===== config.mk =====
export PLATFORM = ihp-sg13g2
export DESIGN_NAME = router_pkt_src
export DESIGN_NICKNAME = d
export VERILOG_FILES = /design/src/rtl/router_pkt_src.sv
export SDC_FILE = /design/constraint.sdc
export NUM_CORES = 1
export LEC_CHECK = 0
export BUFFER_PORTS_ARGS = -buffer_cell sg13g2_buf_2
export CAP_MARGIN = 25
export CORE_MARGIN = 30
export CORE_UTILIZATION = 54
export DETAILED_ROUTE_END_ITERATION = 10
export PLACE_DENSITY = 0.73
export SLEW_MARGIN = 25
export SYNTH_ARGS = -nofsm -noshare
export SYNTH_HDL_FRONTEND = slang
export SYNTH_SLANG_ARGS = --single-unit

===== constraint.sdc =====
create_clock -name clk -period 4.8 [get_ports clk]
set_input_delay 0.72 -clock clk [delete_from_list [all_inputs] [get_ports clk]]
set_output_delay 0.72 -clock clk [all_outputs]
set_load 0.005 [all_outputs]

===== src/rtl/router_pkt_src.sv =====
// router_pkt_src: buffered packet source for the 1x3 router input port.
// Loads a full payload, then bursts header, payload and parity under busy.
module router_pkt_src #(
  parameter int MAX_LEN = 63
) (
  input  logic       clk,
  input  logic       rstn,
  input  logic       start,
  input  logic [1:0] dest_addr,
  input  logic [5:0] payload_len,
  input  logic       bad_parity,
  input  logic [7:0] pl_data,
  input  logic       pl_valid,
  output logic       pl_ready,
  input  logic       busy,
  output logic       pkt_valid,
  output logic [7:0] data_out,
  output logic       tx_active,
  output logic       done,
  output logic       len_err
);

  localparam int AW = (MAX_LEN > 1) ? $clog2(MAX_LEN) : 1;

  typedef enum logic [2:0] {
    S_IDLE,
    S_LOAD,
    S_HEADER,
    S_PAYLOAD,
    S_PARITY,
    S_GAP
  } state_t;

  state_t          state_q, state_d;
  logic [1:0]      addr_q, addr_d;
  logic [5:0]      len_q, len_d;
  logic            inv_q, inv_d;
  logic [AW-1:0]   wcnt_q, wcnt_d;
  logic [AW-1:0]   rcnt_q, rcnt_d;
  logic [7:0]      acc_q, acc_d;
  logic            pkt_valid_q, pkt_valid_d;
  logic [7:0]      data_out_q, data_out_d;
  logic            tx_active_q, tx_active_d;
  logic            done_q, done_d;
  logic            len_err_q, len_err_d;

  logic [7:0]      mem_q [MAX_LEN];
  logic            wr_en;
  logic [AW-1:0]   last_idx;
  logic [7:0]      acc_nxt;

  assign pl_ready  = (state_q == S_LOAD);
  assign wr_en     = pl_ready && pl_valid;
  assign last_idx  = AW'(len_q - 6'd1);
  assign acc_nxt   = acc_q ^ data_out_q;

  assign pkt_valid = pkt_valid_q;
  assign data_out  = data_out_q;
  assign tx_active = tx_active_q;
  assign done      = done_q;
  assign len_err   = len_err_q;

  // Payload buffer write; contents survive reset by design.
  always_ff @(posedge clk) begin
    if (wr_en) mem_q[wcnt_q] <= pl_data;
  end

  // Next-state and registered-output decode; busy freezes all TX state.
  always_comb begin
    state_d     = state_q;
    addr_d      = addr_q;
    len_d       = len_q;
    inv_d       = inv_q;
    wcnt_d      = wcnt_q;
    rcnt_d      = rcnt_q;
    acc_d       = acc_q;
    pkt_valid_d = pkt_valid_q;
    data_out_d  = data_out_q;
    done_d      = 1'b0;
    len_err_d   = 1'b0;
    unique case (state_q)
      S_IDLE: begin
        if (start) begin
          if (payload_len == 6'd0) begin
            len_err_d = 1'b1;
          end else begin
            addr_d  = dest_addr;
            len_d   = payload_len;
            inv_d   = bad_parity;
            wcnt_d  = '0;
            state_d = S_LOAD;
          end
        end
      end
      S_LOAD: begin
        if (pl_valid) begin
          wcnt_d = wcnt_q + AW'(1);
          if (wcnt_q == last_idx) begin
            state_d     = S_HEADER;
            pkt_valid_d = 1'b1;
            data_out_d  = {len_q, addr_q};
            acc_d       = {len_q, addr_q};
          end
        end
      end
      S_HEADER: begin
        if (!busy) begin
          state_d    = S_PAYLOAD;
          rcnt_d     = '0;
          data_out_d = mem_q[0];
        end
      end
      S_PAYLOAD: begin
        if (!busy) begin
          acc_d  = acc_nxt;
          rcnt_d = rcnt_q + AW'(1);
          if (rcnt_q == last_idx) begin
            state_d     = S_PARITY;
            pkt_valid_d = 1'b0;
            data_out_d  = inv_q ? ~acc_nxt : acc_nxt;
          end else begin
            data_out_d = mem_q[rcnt_q + AW'(1)];
          end
        end
      end
      S_PARITY: begin
        if (!busy) begin
          state_d    = S_GAP;
          data_out_d = 8'h00;
          done_d     = 1'b1;
        end
      end
      S_GAP: begin
        state_d = S_IDLE;
      end
      default: begin
        state_d     = S_IDLE;
        pkt_valid_d = 1'b0;
        data_out_d  = 8'h00;
      end
    endcase
    tx_active_d = (state_d != S_IDLE);
  end

  // State, latched descriptor, counters and output registers.
  always_ff @(posedge clk or negedge rstn) begin
    if (!rstn) begin
      state_q     <= S_IDLE;
      addr_q      <= '0;
      len_q       <= '0;
      inv_q       <= 1'b0;
      wcnt_q      <= '0;
      rcnt_q      <= '0;
      acc_q       <= '0;
      pkt_valid_q <= 1'b0;
      data_out_q  <= '0;
      tx_active_q <= 1'b0;
      done_q      <= 1'b0;
      len_err_q   <= 1'b0;
    end else begin
      state_q     <= state_d;
      addr_q      <= addr_d;
      len_q       <= len_d;
      inv_q       <= inv_d;
      wcnt_q      <= wcnt_d;
      rcnt_q      <= rcnt_d;
      acc_q       <= acc_d;
      pkt_valid_q <= pkt_valid_d;
      data_out_q  <= data_out_d;
      tx_active_q <= tx_active_d;
      done_q      <= done_d;
      len_err_q   <= len_err_d;
    end
  end

endmodule


# Yosys cells after proc, flatten, opt, wreduce, memory -nomap -nowiden

Memories as Yosys holds them, arrays and structs flattened.
Cells that the tools add are included.

Eq/ne operators: 15
Mux-type cells: 38
Add/subtract/negate cells: 3
Reductions and logical operators: 15
Bitwise operators: 5

Operators by type and width:

| cell                | number |
|---|---|
| $mux 8              | 8 |
| $pmux 8 s5          | 1 |
| $mux 6              | 5 |
| $mux 3              | 8 |
| $pmux 6 s2          | 2 |
| $pmux 8 s2          | 1 |
| $pmux 3 s5          | 1 |
| $ne 2x2->1 const B  | 7 |
| $add 6x1->6 const B | 2 |
| $eq 6x6->1          | 2 |
| $mux 1              | 11 |
| $not 8->8           | 1 |
| $reduce_and 4->1    | 2 |
| $xor 8x8->8         | 1 |
| $eq 3x2->1 const B  | 2 |
| $eq 3x3->1 const B  | 2 |
| $logic_not 6->1     | 1 |
| $reduce_and 3->1    | 2 |
| $reduce_and 6->1    | 1 |
| $reduce_bool 2->1   | 3 |
| $sub 6x1->6 const B | 1 |
| $reduce_and 5->1    | 1 |
| $reduce_or 4->1     | 1 |
| $eq 3x1->1 const B  | 1 |
| other kinds (7)     | 9 |

Bits in writable memories: 504
Logic and storage cells: 89
Bits in registers: 44
Bits of input ports: 22
Memories: 1
Output and inout bits: 13

Memories:

| name  | words | bits a word | read ports | clocked after Yosys merged registers in | wr ports | line | text |
|---|---|---|---|---|---|---|---|
| mem_q | 63    | 8           | 2          | 0                                       | 1        | 47   | `logic [7:0] mem_q [MAX_LEN];` |

# Logic depth before layout (Yosys ltp)

Gate-level depths: netlist (run 1).

Depth in word-level cells: 6
Mapped depth: 14
Mapped depth without buffers: 8

# Worst setup path after synthesis (run 1)

Ideal clock, no wire load.

Path type: input to register
Start point: input port pl_valid
End point: memory mem_q[36][0]
Stages: 8
Arrival: 1.467 ns
Library setup time: 0.122 ns
Required time: 4.678 ns
Buffers on the path: 3
Setup slack: 3.211 ns
Cell sequence: nand2_2 > buf_8 > nor2_2 > and2_1 > buf_8 > and3_2 > buf_8 > mux2_1

Word-level cells in the longest chain between the ends: 3

RTL lines:

| element                      | line | text |
|---|---|---|
| start: declaration           | 13   | `input logic pl_valid,` |
| $logic_and 1x1->1            | 53   | `assign wr_en = pl_ready && pl_valid;` |
| $mux 1                       | 65   | `if (wr_en) mem_q[wcnt_q] <= pl_data;` |
| $mux 1 (implied by the code) | 65   |  |
| end: declaration             | 47   |  |

Every way passes these cells.

# Worst setup path after layout (run 1)

Start point: register rcnt_q[0]
End point: register data_out_q[4], in the netlist data_out[4]

Word-level cells in the longest chain between the ends: 5
Elaborated cells between the ends (all ways): 6
Those cells by class: 1 x add/sub; 1 x eq/ne; 3 x mux; 1 x memory

RTL lines:

| element                  | line | text |
|---|---|---|
| start: declaration       | 39   | `logic [AW-1:0] rcnt_q, rcnt_d;` |
| start signal: assignment | 166  | `rcnt_q <= rcnt_d;` |
| $add 6x1->6              | 122  | `data_out_d = mem_q[rcnt_q + AW'(1)];` |
| $mem_v2 63x8             | n/a  |  |
| $mux 8 (*)               | 117  | `if (rcnt_q == last_idx) begin` |
| $mux 8 (*)               | 114  | `if (!busy) begin` |
| $pmux 8 s5 (*)           | 81   | `unique case (state_q)` |
| end signal: assignment   | 169  | `data_out_q <= data_out_d;` |
| end: declaration         | 42   | `logic [7:0] data_out_q, data_out_d;` |

Every way passes the cells marked *; elsewhere a longest branch is shown, timed or not. The select of a mux whose other input is x is not followed.
A chain may end at the register's enable or synchronous reset.

==> results of run 1 <==
flip-flops by register name (all words and copies together) (netlist names), 2 cells and up:
register	count
data_out	8
wcnt_q	6
acc_q	8
rcnt_q	6
addr_q	2
len_q	6
mem_q	504
state_q	3
cells in the final DEF (no fill, tap or decap):
master / n
tiehi: 504
buf_2: 34
nand2b_1: 10
buf_1: 174
inv_4: 1
a22oi_1: 30
nor4_2: 3
nor2b_1: 28
or2_1: 18
nor2_2: 3
nor3_1: 27
nand2_1: 48
a21oi_1: 13
nand3b_1: 6
xor2_1: 13
and3_1: 4
nor2b_2: 2
nand2b_2: 2
or4_1: 1
mux4_1: 126
and3_2: 2
and2_1: 10
dfrbpq_1: 548
nand2_2: 14
buf_16: 97
or3_1: 10
xnor2_1: 29
nor2_1: 85
inv_1: 31
mux2_1: 554
a221oi_1: 22
a21o_1: 3
o21ai_1: 67
nor3_2: 1
nand3_1: 23
inv_8: 1
nand4_1: 6
nor4_1: 10
power breakdown:
part | switching [mW] | total, mW | internal, mW
clock network | 1.42 | 4.35 | 2.93
registers | 0.252 | 7.11 | 6.86
logic | 1.50 | 3.33 | 1.83
total | 3.17 | 14.8 | 11.6
critical path, cell delays in order, from the launching register on:
cell      delay [ns]
dfrbpq_1        0.18
buf_1           0.17
buf_1           0.17
buf_1           0.24
buf_1           0.27
buf_1           0.29
buf_1           0.36
mux4_1          0.32
mux2_1          0.15
a22oi_1         0.12
o21ai_1         0.13
a221oi_1        0.19
o21ai_1         0.10
final cells by class:
| type | instances | area [µm²] |
|---|---|---|
| multi-input combinational | 1170 | 19680 |
| fill | 4157 | 35090 |
| inverter | 32 | 186.9 |
| clock inverter | 1 | 10.89 |
| tie | 504 | 3658 |
| sequential | 548 | 26850 |
| timing repair buffer | 208 | 1571 |
| clock buffer | 97 | 4400 |
layer usage:
| layer | GRT usage, % | wire length [µm] |
|---|---|---|
| Metal2 | 21.52 | 47100 |
| Metal5 | 0 | 5 |
| Metal3 | 14.87 | 41800 |
| Metal4 | 0.1564 | 2413 |
kinds of logic (layout without fill, tap and decap cells):
| group | count (synthesis) | after routing | share of synthesized area (%) |
|---|---|---|---|
| and+or+nand+nor | 313 | 313 | 5.672 |
| DFF | 548 | 548 | 54.24 |
| xor gates and xnor gates | 42 | 42 | 1.232 |
| muxes | 680 | 680 | 30.01 |
| buffers and inverters | 279 | 338 | 5.980 |
| other | 1 | 504 | 0.01466 |
| AOI/OAI and AO/OA | 135 | 135 | 2.846 |
per-stage QoR:
stage	instance area [µm²]	setup WS [ns]	hold WS [ns]	power, mW
floorplan	53140	3.211	0.2985	9.865
global placement	51940	2.062	0.3077	10.39
detailed placement	51940	2.030	0.3094	10.44
CTS	56350	2.044	0.3173	14.79
global route	56350	1.862	0.3232	15.22
finish	56350	1.982	0.3144	14.79
worst paths after layout:
kind | cells past startpoint | endpoint | start
worst min register to register | 1 | mem_q[1][0] | mem_q[1][0]
min in group asynchronous | 1 | len_q[1] | rstn
worst max register to register | 12 | data_out[4] | rcnt_q[0]
worst max-delay path | 12 | data_out[4] | rcnt_q[0]
max in group asynchronous | 4 | data_out[0] | rstn
worst min-delay path | 1 | mem_q[1][0] | mem_q[1][0]
Yosys cell counts (14+ instances only):
cell	number
buf_1	101
buf_8	26
buf_4	62
xnor2_1	29
o21ai_1	67
mux2_1	554
mux4_1	126
dfrbpq_1	548
or2_1	18
nor2b_1	28
a22oi_1	30
a221oi_1	22
buf_2	58
nor2_1	85
nand2_2	14
nor3_1	27
nand3_1	23
nand2_1	48
inv_1	31
==> out/qor.csv, run 1 <==
stage,metric,value,unit
run_status,outcome,"finished, violations left",
run_status,failing checks,max-fanout violations,
logic_synthesis,Unique masters post-synth,38,
flow_run,# Max-Cap Violations,0,
die,I/O pin count,35,
clock_tree,CTS H-Tree Depth,4,
timing,final-report setup violation count,0,
logic_synthesis,Gate Count Post-Synth,1998,
clock_tree,cts repair resizes,0,
timing,max-fanout violation count,1,
logic_synthesis,"top cells by area, synth","dfrbpq_1, mux2_1, mux4_1, buf_4, buf_1",
drt,number of routed nets with antenna violations,0,
logic_synthesis,Post-synth top flop,dfrbpq_1,
timing,crit share post-route,58.71,%
drt,DR WL/cell,35.67,µm
timing,clk_skew,0.01445,ns
worst_setup_path,Worst Path Arrival,3.04,ns
clock_tree,Root Driver,buf_16,
placed_design,RD Place Congestion,0.4842,
worst_setup_path,Critical Path Fanout Max,8,
timing,Slew Limit Fails,0,
drt,DR iter-0 viols,852,
worst_setup_path,Worst Path Required,5.02,ns
placed_design,dpl cells,2462,
power,Worst VDD drop,5983,µV
logic_synthesis,Seq cells post-synth,548,
global_routing,number of global-route vias before repair,17750,
timing,slew at the pin closest to its max-slew limit,0.9049,ns
global_routing,initial antenna violation count,0,
clock_tree,Max clock buf depth,3,
die,Initial Util,54.12,%
worst_setup_path,reg2reg setup slack,1.98,ns
clock_tree,later-pin clock latency in the skew report,0.34,ns
logic_synthesis,post-synth top area cell,dfrbpq_1,
die,full die area,131600,µm²
worst_setup_path,crit end category,flip-flop,
timing,setup TNS,0,ns
die,Tap Cells,0,
die,die width,362.7,µm
worst_setup_path,critical path class,reg2reg,
timing,"Hold Vio Cnt, Final",0,
final_layout,Finished Layout Cells,2560,
clock_tree,"Clk pin slew, worst setup/hold paths",0.03,ns
global_routing,largest net degree at the start of global routing,17,
final_layout,share of layout cells above drive strength 1,6.250,%
clock_tree,Hold Buf Count CTS,0,
logic_synthesis,average size of a mapped cell,24.77,µm²
timing,"Min Clock Period, post-route",2.818,ns
drt,drt drc,0,
global_routing,Tot GR Track Use,8.975,%
clock_tree,TritonCTS buffer count,86,
clock_tree,Sink Count,548,
drt,drt first pass iters,5,
placed_design,port buffer count,34,
logic_synthesis,Syn. warnings,1,
power,Leakage,2593,nW
final_layout,nets@finish,2572,
timing,relative slew slack,63.91,%
drt,via/cell ratio,6.463,
drt,Routed WL,91320,µm
logic_synthesis,post-synthesis sequential area ratio,54.24,%
die,die height,362.7,µm
final_layout,Synth-to-Final Area Change,13.86,%
clock_tree,# Post-CTS Setup Buffers,0,
logic_synthesis,top-area cell type share of the netlist area,54.24,%
global_routing,gr ovfl total,0,
timing,f_max,0.3549,GHz
die,area of the core,91450,µm²
power,power per cell area,262.5,nW/µm²
worst_setup_path,crit path launch type,flip-flop,
timing,RSZ-0062 raised after global routing,false,
final_layout,antenna diode count,0,
clock_tree,CTS tree,done,
placed_design,DPL Wire Length,68270,µm
logic_synthesis,"Cell Area, Synth",49490,µm²
min_path,Hold WC Path Type,reg2reg,
die,Rows,80,
drt,routed vias,16550,
final_layout,final core occ,61.62,%
global_routing,first-pass GRT wire length,136300,µm
Note: power is estimated with default switching activity, not from simulation.
==> run 2: changes to the inputs <==
ABC_AREA = 1   (was not set)
PLACE_DENSITY = 0.76   (was 0.73)
clock period = 2.5 ns   (was 4.8 ns; I/O delays follow)
==> out/qor.csv, run 2 <==
stage,metric,value,unit
placed_design,port buffer count,34,
power,power per cell area,525.1,nW/µm²
logic_synthesis,Unique masters post-synth,32,
logic_synthesis,"top cells by area, synth","dfrbpq_1, nand2_1, o21ai_1, nand3_1, buf_4",
global_routing,initial antenna violation count,0,
die,area of the core,94060,µm²
run_status,failing checks,max-fanout violations,
final_layout,Biggest register,mem_q,
placed_design,RD Place Congestion,0.5050,
clock_tree,CTS H-Tree Depth,4,
timing,Slew Limit Fails,0,
power,combinational share of power,22.4,%
clock_tree,TritonCTS buffer count,86,
timing,relative slew slack,76.14,%
clock_tree,CTS tree,done,
worst_setup_path,crit path launch type,flip-flop,
logic_synthesis,post-synthesis sequential area ratio,52.55,%
final_layout,final core occ,61.96,%
final_layout,Fill cells,4903,
timing,setup TNS,0,ns
drt,DR WL/cell,26.93,µm
worst_setup_path,Critical R2R Launch,rcnt_q[1],
clock_tree,later-pin clock latency in the skew report,0.34,ns
timing,crit share post-route,87.63,%
drt,routed vias,23950,
logic_synthesis,top-area cell type share of the netlist area,52.55,%
global_routing,number of global-route vias before repair,23250,
clock_tree,Sink Count,548,
worst_setup_path,FF-to-FF End,data_out[1],
run_status,outcome,"finished, violations left",
timing,final-report setup violation count,0,
final_layout,Synth-to-Final Area Change,14.09,%
clock_tree,Root Driver,buf_16,
worst_setup_path,critical path class,reg2reg,
global_routing,Tot GR Track Use,10.26,%
worst_setup_path,Worst Path Required,2.71,ns
timing,RSZ-0062 raised after global routing,false,
logic_synthesis,Seq cells post-synth,548,
final_layout,area occupied by multi-input gates,19470,µm²
placed_design,DPL Wire Length,83180,µm
drt,Routed WL,108900,µm
logic_synthesis,average size of a mapped cell,15.34,µm²
worst_setup_path,reg2reg setup slack,0.31,ns
min_path,Min-Delay Endpoint,len_err,
power,Internal,22.46,mW
timing,slew at the pin closest to its max-slew limit,0.5984,ns
timing,"Min Clock Period, post-route",2.191,ns
logic_synthesis,"Cell Area, Synth",51080,µm²
drt,via/cell ratio,5.920,
power,overall power,30.60,mW
worst_setup_path,crit end category,flip-flop,
drt,drt drc,0,
final_layout,share of layout cells above drive strength 1,5.414,%
global_routing,gr ovfl total,0,
die,full die area,135100,µm²
final_layout,nets@finish,4057,
min_path,hold path startpoint,start,
final_layout,most frequent cells in the layout,"nand2_1, o21ai_1, dfrbpq_1, tiehi, buf_1",
logic_synthesis,post-synth top area cell,dfrbpq_1,
logic_synthesis,Gate Count Post-Synth,3329,
worst_setup_path,Critical Path Fanout Max,8,
logic_synthesis,commonest cells in the netlist,"nand2_1, o21ai_1, dfrbpq_1, nand3_1, nor2_1",
clock_tree,cts repair resizes,0,
die,I/O pin count,35,
power,Leakage,2534,nW
power,Net Sw Frac,26.61,%
worst_setup_path,reg2reg path depth,13,
final_layout,antenna diode count,0,
global_routing,largest net degree at the start of global routing,17,
drt,number of routed nets with antenna violations,0,
clock_tree,Max clock buf depth,3,
die,Tap Cells,0,
final_layout,"commonest non-fill, non-tap cell in the layout",nand2_1,
timing,clk_skew,0.01376,ns
logic_synthesis,Syn. warnings,1,
power,switching pwr,8.144,mW
min_path,Hold WC Path Type,in2reg,
die,Initial Util,54.31,%
die,die height,367.6,µm
flow_run,# Max-Cap Violations,0,
power,Worst VDD drop,25530,µV
logic_synthesis,most frequent cell after synthesis,nand2_1,
final_layout,max reg flops,504,
timing,max-fanout violation count,1,
min_path,Hold Path Cell Cnt,2,
die,die width,367.6,µm
global_routing,first-pass GRT wire length,164100,µm
worst_setup_path,Worst Path Arrival,2.41,ns
die,Rows,81,
timing,f_max,0.4565,GHz
logic_synthesis,Post-synth top flop,dfrbpq_1,
clock_tree,# Post-CTS Setup Buffers,0,
timing,"Hold Vio Cnt, Final",0,
drt,drt first pass iters,5,
drt,DR iter-0 viols,1455,
power,clock share of power,27.5,%
power,sequential power share,50.2,%
clock_tree,Hold Buf Count CTS,0,
clock_tree,"Clk pin slew, worst setup/hold paths",0.03,ns
final_layout,Storage cell area,26850,µm²
==> run 2: changes by cell type after synthesis, sizes merged, moves of 22 or more <==
cell / before / now
nor2: 88 / 150
nand2: 62 / 1146
mux2: 554 / 1
a22oi: 30 / 3
nand3: 23 / 204
o21ai: 67 / 580
nor2b: 30 / 70
a21oi: 13 / 79
mux4: 126 / 0
a221oi: 22 / 0
inv: 32 / 102
buf: 247 / 318
nor3: 28 / 56
==> run 2: critical path: stages (launching register included) <==
cell,delay [ns]
dfrbpq_1,0.23
nand2_1,0.27
nand2_1,0.08
nand2_1,0.34
buf_1,0.20
buf_1,0.14
buf_1,0.17
nor3_1,0.12
nand2b_1,0.09
nand3_1,0.09
nand3_1,0.11
nand3_1,0.11
nand2_1,0.06
a21oi_2,0.06
==> run 2: power groups by stage <==
stage	Combinational [mW]	Sequential [mW]	Clock (mW)
floorplan	4.89	15.0	0
global placement	6.53	15.4	0
detailed placement	6.65	15.4	0
CTS	6.71	15.3	8.42
global route	7.52	15.5	8.74
finish	6.84	15.3	8.41
==> run 2: worst max-delay path by stage <==
stage | from | endpoint | slack (ns) | cells after the start
finish | rcnt_q[1] | data_out[1] | 0.31 | 13
global route | rcnt_q[0] | data_out[5] | 0.17 | 12
CTS | rcnt_q[0] | data_out[7] | 0.36 | 13
detailed placement | rcnt_q[0] | data_out[7] | 0.37 | 13
global placement | rcnt_q[0] | data_out[7] | 0.39 | 13
floorplan | len_q[1] | data_out[6] | 1.08 | 13
==> run 2: per-stage QoR <==
step | std cells | worst slack, ns | hold slack [ns] | area [µm²]
after floorplan | 3832 | 1.082 | 0.2646 | 54730
after global placement | 3947 | 0.3873 | 0.2750 | 53870
after detailed placement | 3947 | 0.3702 | 0.2789 | 53870
after CTS | 4045 | 0.3571 | 0.1285 | 58280
after global routing | 4045 | 0.1738 | 0.1086 | 58280
final | 4045 | 0.3093 | 0.2008 | 58280
==> run 2: logic make-up after synthesis <==
logic type	Yosys count	share of synthesized area, %
AOI/OAI and AO/OA	662	11.85
DFF	548	52.55
muxes	1	0.03552
other	1	0.01421
buffers and inverters	420	9.317
xor gates and xnor gates	31	0.8809
and+or+nand+nor	1666	25.35
==> run 2: layout make-up <==
type	instances	area share, %
clock inverters	1	0.01868
multi-input cells	2360	33.41
repair buffers	433	5.694
inverters	102	0.9900
tie cells	504	6.276
clock buffers	97	7.550
flip-flops and latches	548	46.06
==> run 2: metal layers <==
layer	up-vias	GRT usage (%)	routed length, µm
Metal5	-	0.05479	228
Metal4	10	0.1661	5502
Metal3	728	17.05	49910
Metal2	11140	24.46	53290
Metal1	12060	-	-
==> run 3: changes to the inputs <==
PLACE_DENSITY = 0.73   (was 0.76)
clock period = 2.6 ns   (was 2.5 ns; I/O delays follow)
==> out/qor.csv, run 3 (synthesis results as in run 2) <==
stage,metric,value,unit
run_status,outcome,"finished, violations left",
run_status,failing checks,max-fanout violations,
timing,relative slew slack,75.03,%
timing,"Hold Vio Cnt, Final",0,
timing,Slew Limit Fails,0,
flow_run,# Max-Cap Violations,0,
global_routing,gr ovfl total,0,
worst_setup_path,Critical Path Fanout Max,8,
clock_tree,TritonCTS buffer count,86,
global_routing,initial antenna violation count,0,
timing,clk_skew,0.02462,ns
clock_tree,Max clock buf depth,3,
global_routing,first-pass GRT wire length,162000,µm
clock_tree,Sink Count,548,
power,Worst VDD drop,23150,µV
timing,"Min Clock Period, post-route",2.353,ns
placed_design,port buffer count,34,
drt,via/cell ratio,5.858,
drt,WL Metal3,49580,µm
worst_setup_path,critical path class,reg2reg,
final_layout,Biggest register,mem_q,
timing,max-fanout violation count,1,
power,Leakage,2543,nW
min_path,Hold WC Path Type,in2reg,
drt,drt drc,0,
clock_tree,"Clk pin slew, worst setup/hold paths",0.02,ns
final_layout,nets@finish,4037,
drt,number of routed nets with antenna violations,0,
final_layout,antenna diode count,0,
worst_setup_path,Worst Path Arrival,2.57,ns
global_routing,largest net degree at the start of global routing,17,
drt,Metal2 wire length,53760,µm
die,full die area,135100,µm²
worst_setup_path,crit path launch type,flip-flop,
placed_design,Placed Instance Area,53700,µm²
timing,setup TNS,0,ns
drt,DR WL/cell,26.84,µm
final_layout,"commonest non-fill, non-tap cell in the layout",nand2_1,
placed_design,RD Place Congestion,0.4983,
final_layout,most frequent cells in the layout,"nand2_1, o21ai_1, dfrbpq_1, tiehi, buf_1",
timing,Hold WS,0.2058,ns
final_layout,Synth-to-Final Area Change,13.76,%
clock_tree,Root Driver,buf_16,
final_layout,Final Cell Area,58110,µm²
die,Rows,81,
worst_setup_path,Worst Path Required,2.82,ns
timing,crit share post-route,90.50,%
power,power per cell area,504.7,nW/µm²
timing,f_max,0.4250,GHz
die,die width,367.6,µm
clock_tree,CTS tree,done,
final_layout,share of layout cells above drive strength 1,5.466,%
drt,routed vias,23580,
clock_tree,# Post-CTS Setup Buffers,0,
clock_tree,cts repair resizes,0,
clock_tree,CTS H-Tree Depth,4,
drt,routed wl Metal4,4612,µm
die,die height,367.6,µm
die,area of the core,94060,µm²
timing,RSZ-0062 raised after global routing,false,
drt,DR iter-0 viols,1300,
clock_tree,later-pin clock latency in the skew report,0.35,ns
timing,slew at the pin closest to its max-slew limit,0.6262,ns
die,I/O pin count,35,
drt,drt first pass iters,5,
die,Initial Util,54.31,%
timing,final-report setup violation count,0,
clock_tree,Hold Buf Count CTS,0,
worst_setup_path,crit end category,flip-flop,
global_routing,number of global-route vias before repair,22950,
drt,Routed WL,108000,µm
final_layout,max reg flops,504,
global_routing,Tot GR Track Use,10.14,%
die,Tap Cells,0,
placed_design,DPL Wire Length,82230,µm
run 3: changes by cell type in the layout (fill, tap and decap cells not counted):
cell,previous run,this run
buf_2,53,54
buf_4,2,5
buf_1,374,353
buf_8,4,1
run 3: path summary, 6_finish.rpt:
path | startpoint | to | slack (ns) | depth (start not counted)
worst min-delay path | start | len_err | 0.21 | 2
min in group asynchronous | rstn | state_q[2] | 0.25 | 1
max in group asynchronous | rstn | acc_q[6] | 1.62 | 4
worst max register to register | rcnt_q[1] | data_out[4] | 0.25 | 12
worst min register to register | mem_q[60][3] | mem_q[60][3] | 0.28 | 2
worst max-delay path | rcnt_q[1] | data_out[4] | 0.25 | 12
run 3: per-stage QoR:
stage,power (mW),util (%),instances,worst slack [ns]
finish,29.33,61.78,4025,0.2469
global route,30.41,61.78,4025,0.05782
CTS,29.23,61.78,4025,0.3563
detailed placement,21.19,57.09,3927,0.3331
global placement,21.08,57.09,3927,0.3697
floorplan,19.17,-,3832,1.182
run 3: layout make-up:
type | instances | area, µm²
clock buffers | 97 | 4400
clock inverters | 1 | 10.89
fillers | 4931 | 35950
inverters | 102 | 577.0
multi-input cells | 2360 | 19470
flip-flops and latches | 548 | 26850
tie cells | 504 | 3658
repair buffers | 413 | 3148
run 3: routing by layer:
layer   GRT usage [%]  part of all wire (%)  up-vias
Metal5              0                 0.081        -
Metal4         0.2769                   4.3        9
Metal3          16.98                    46      675
Metal2          23.98                    50    10880
Metal1              -                     -    12010
run 3: power by group:
| part | internal [mW] | total (mW) | switching, mW |
|---|---|---|---|
| sequential | 14.0 | 14.7 | 0.761 |
| clock | 5.41 | 8.04 | 2.62 |
| combinational | 2.16 | 6.57 | 4.41 |
| total | 21.5 | 29.3 | 7.79 |
run 3: worst max-delay path, cell delays in order, from the launching register on:
cell and delay (ns):
dfrbpq_1 0.22, nand2_1 0.32, xnor2_1 0.16, buf_1 0.27
buf_1 0.27, buf_1 0.19, nand2_1 0.08, nand3_1 0.06
nand3_1 0.17, nand3_1 0.13, nand3_1 0.19, nand2_1 0.08
a21oi_2 0.07
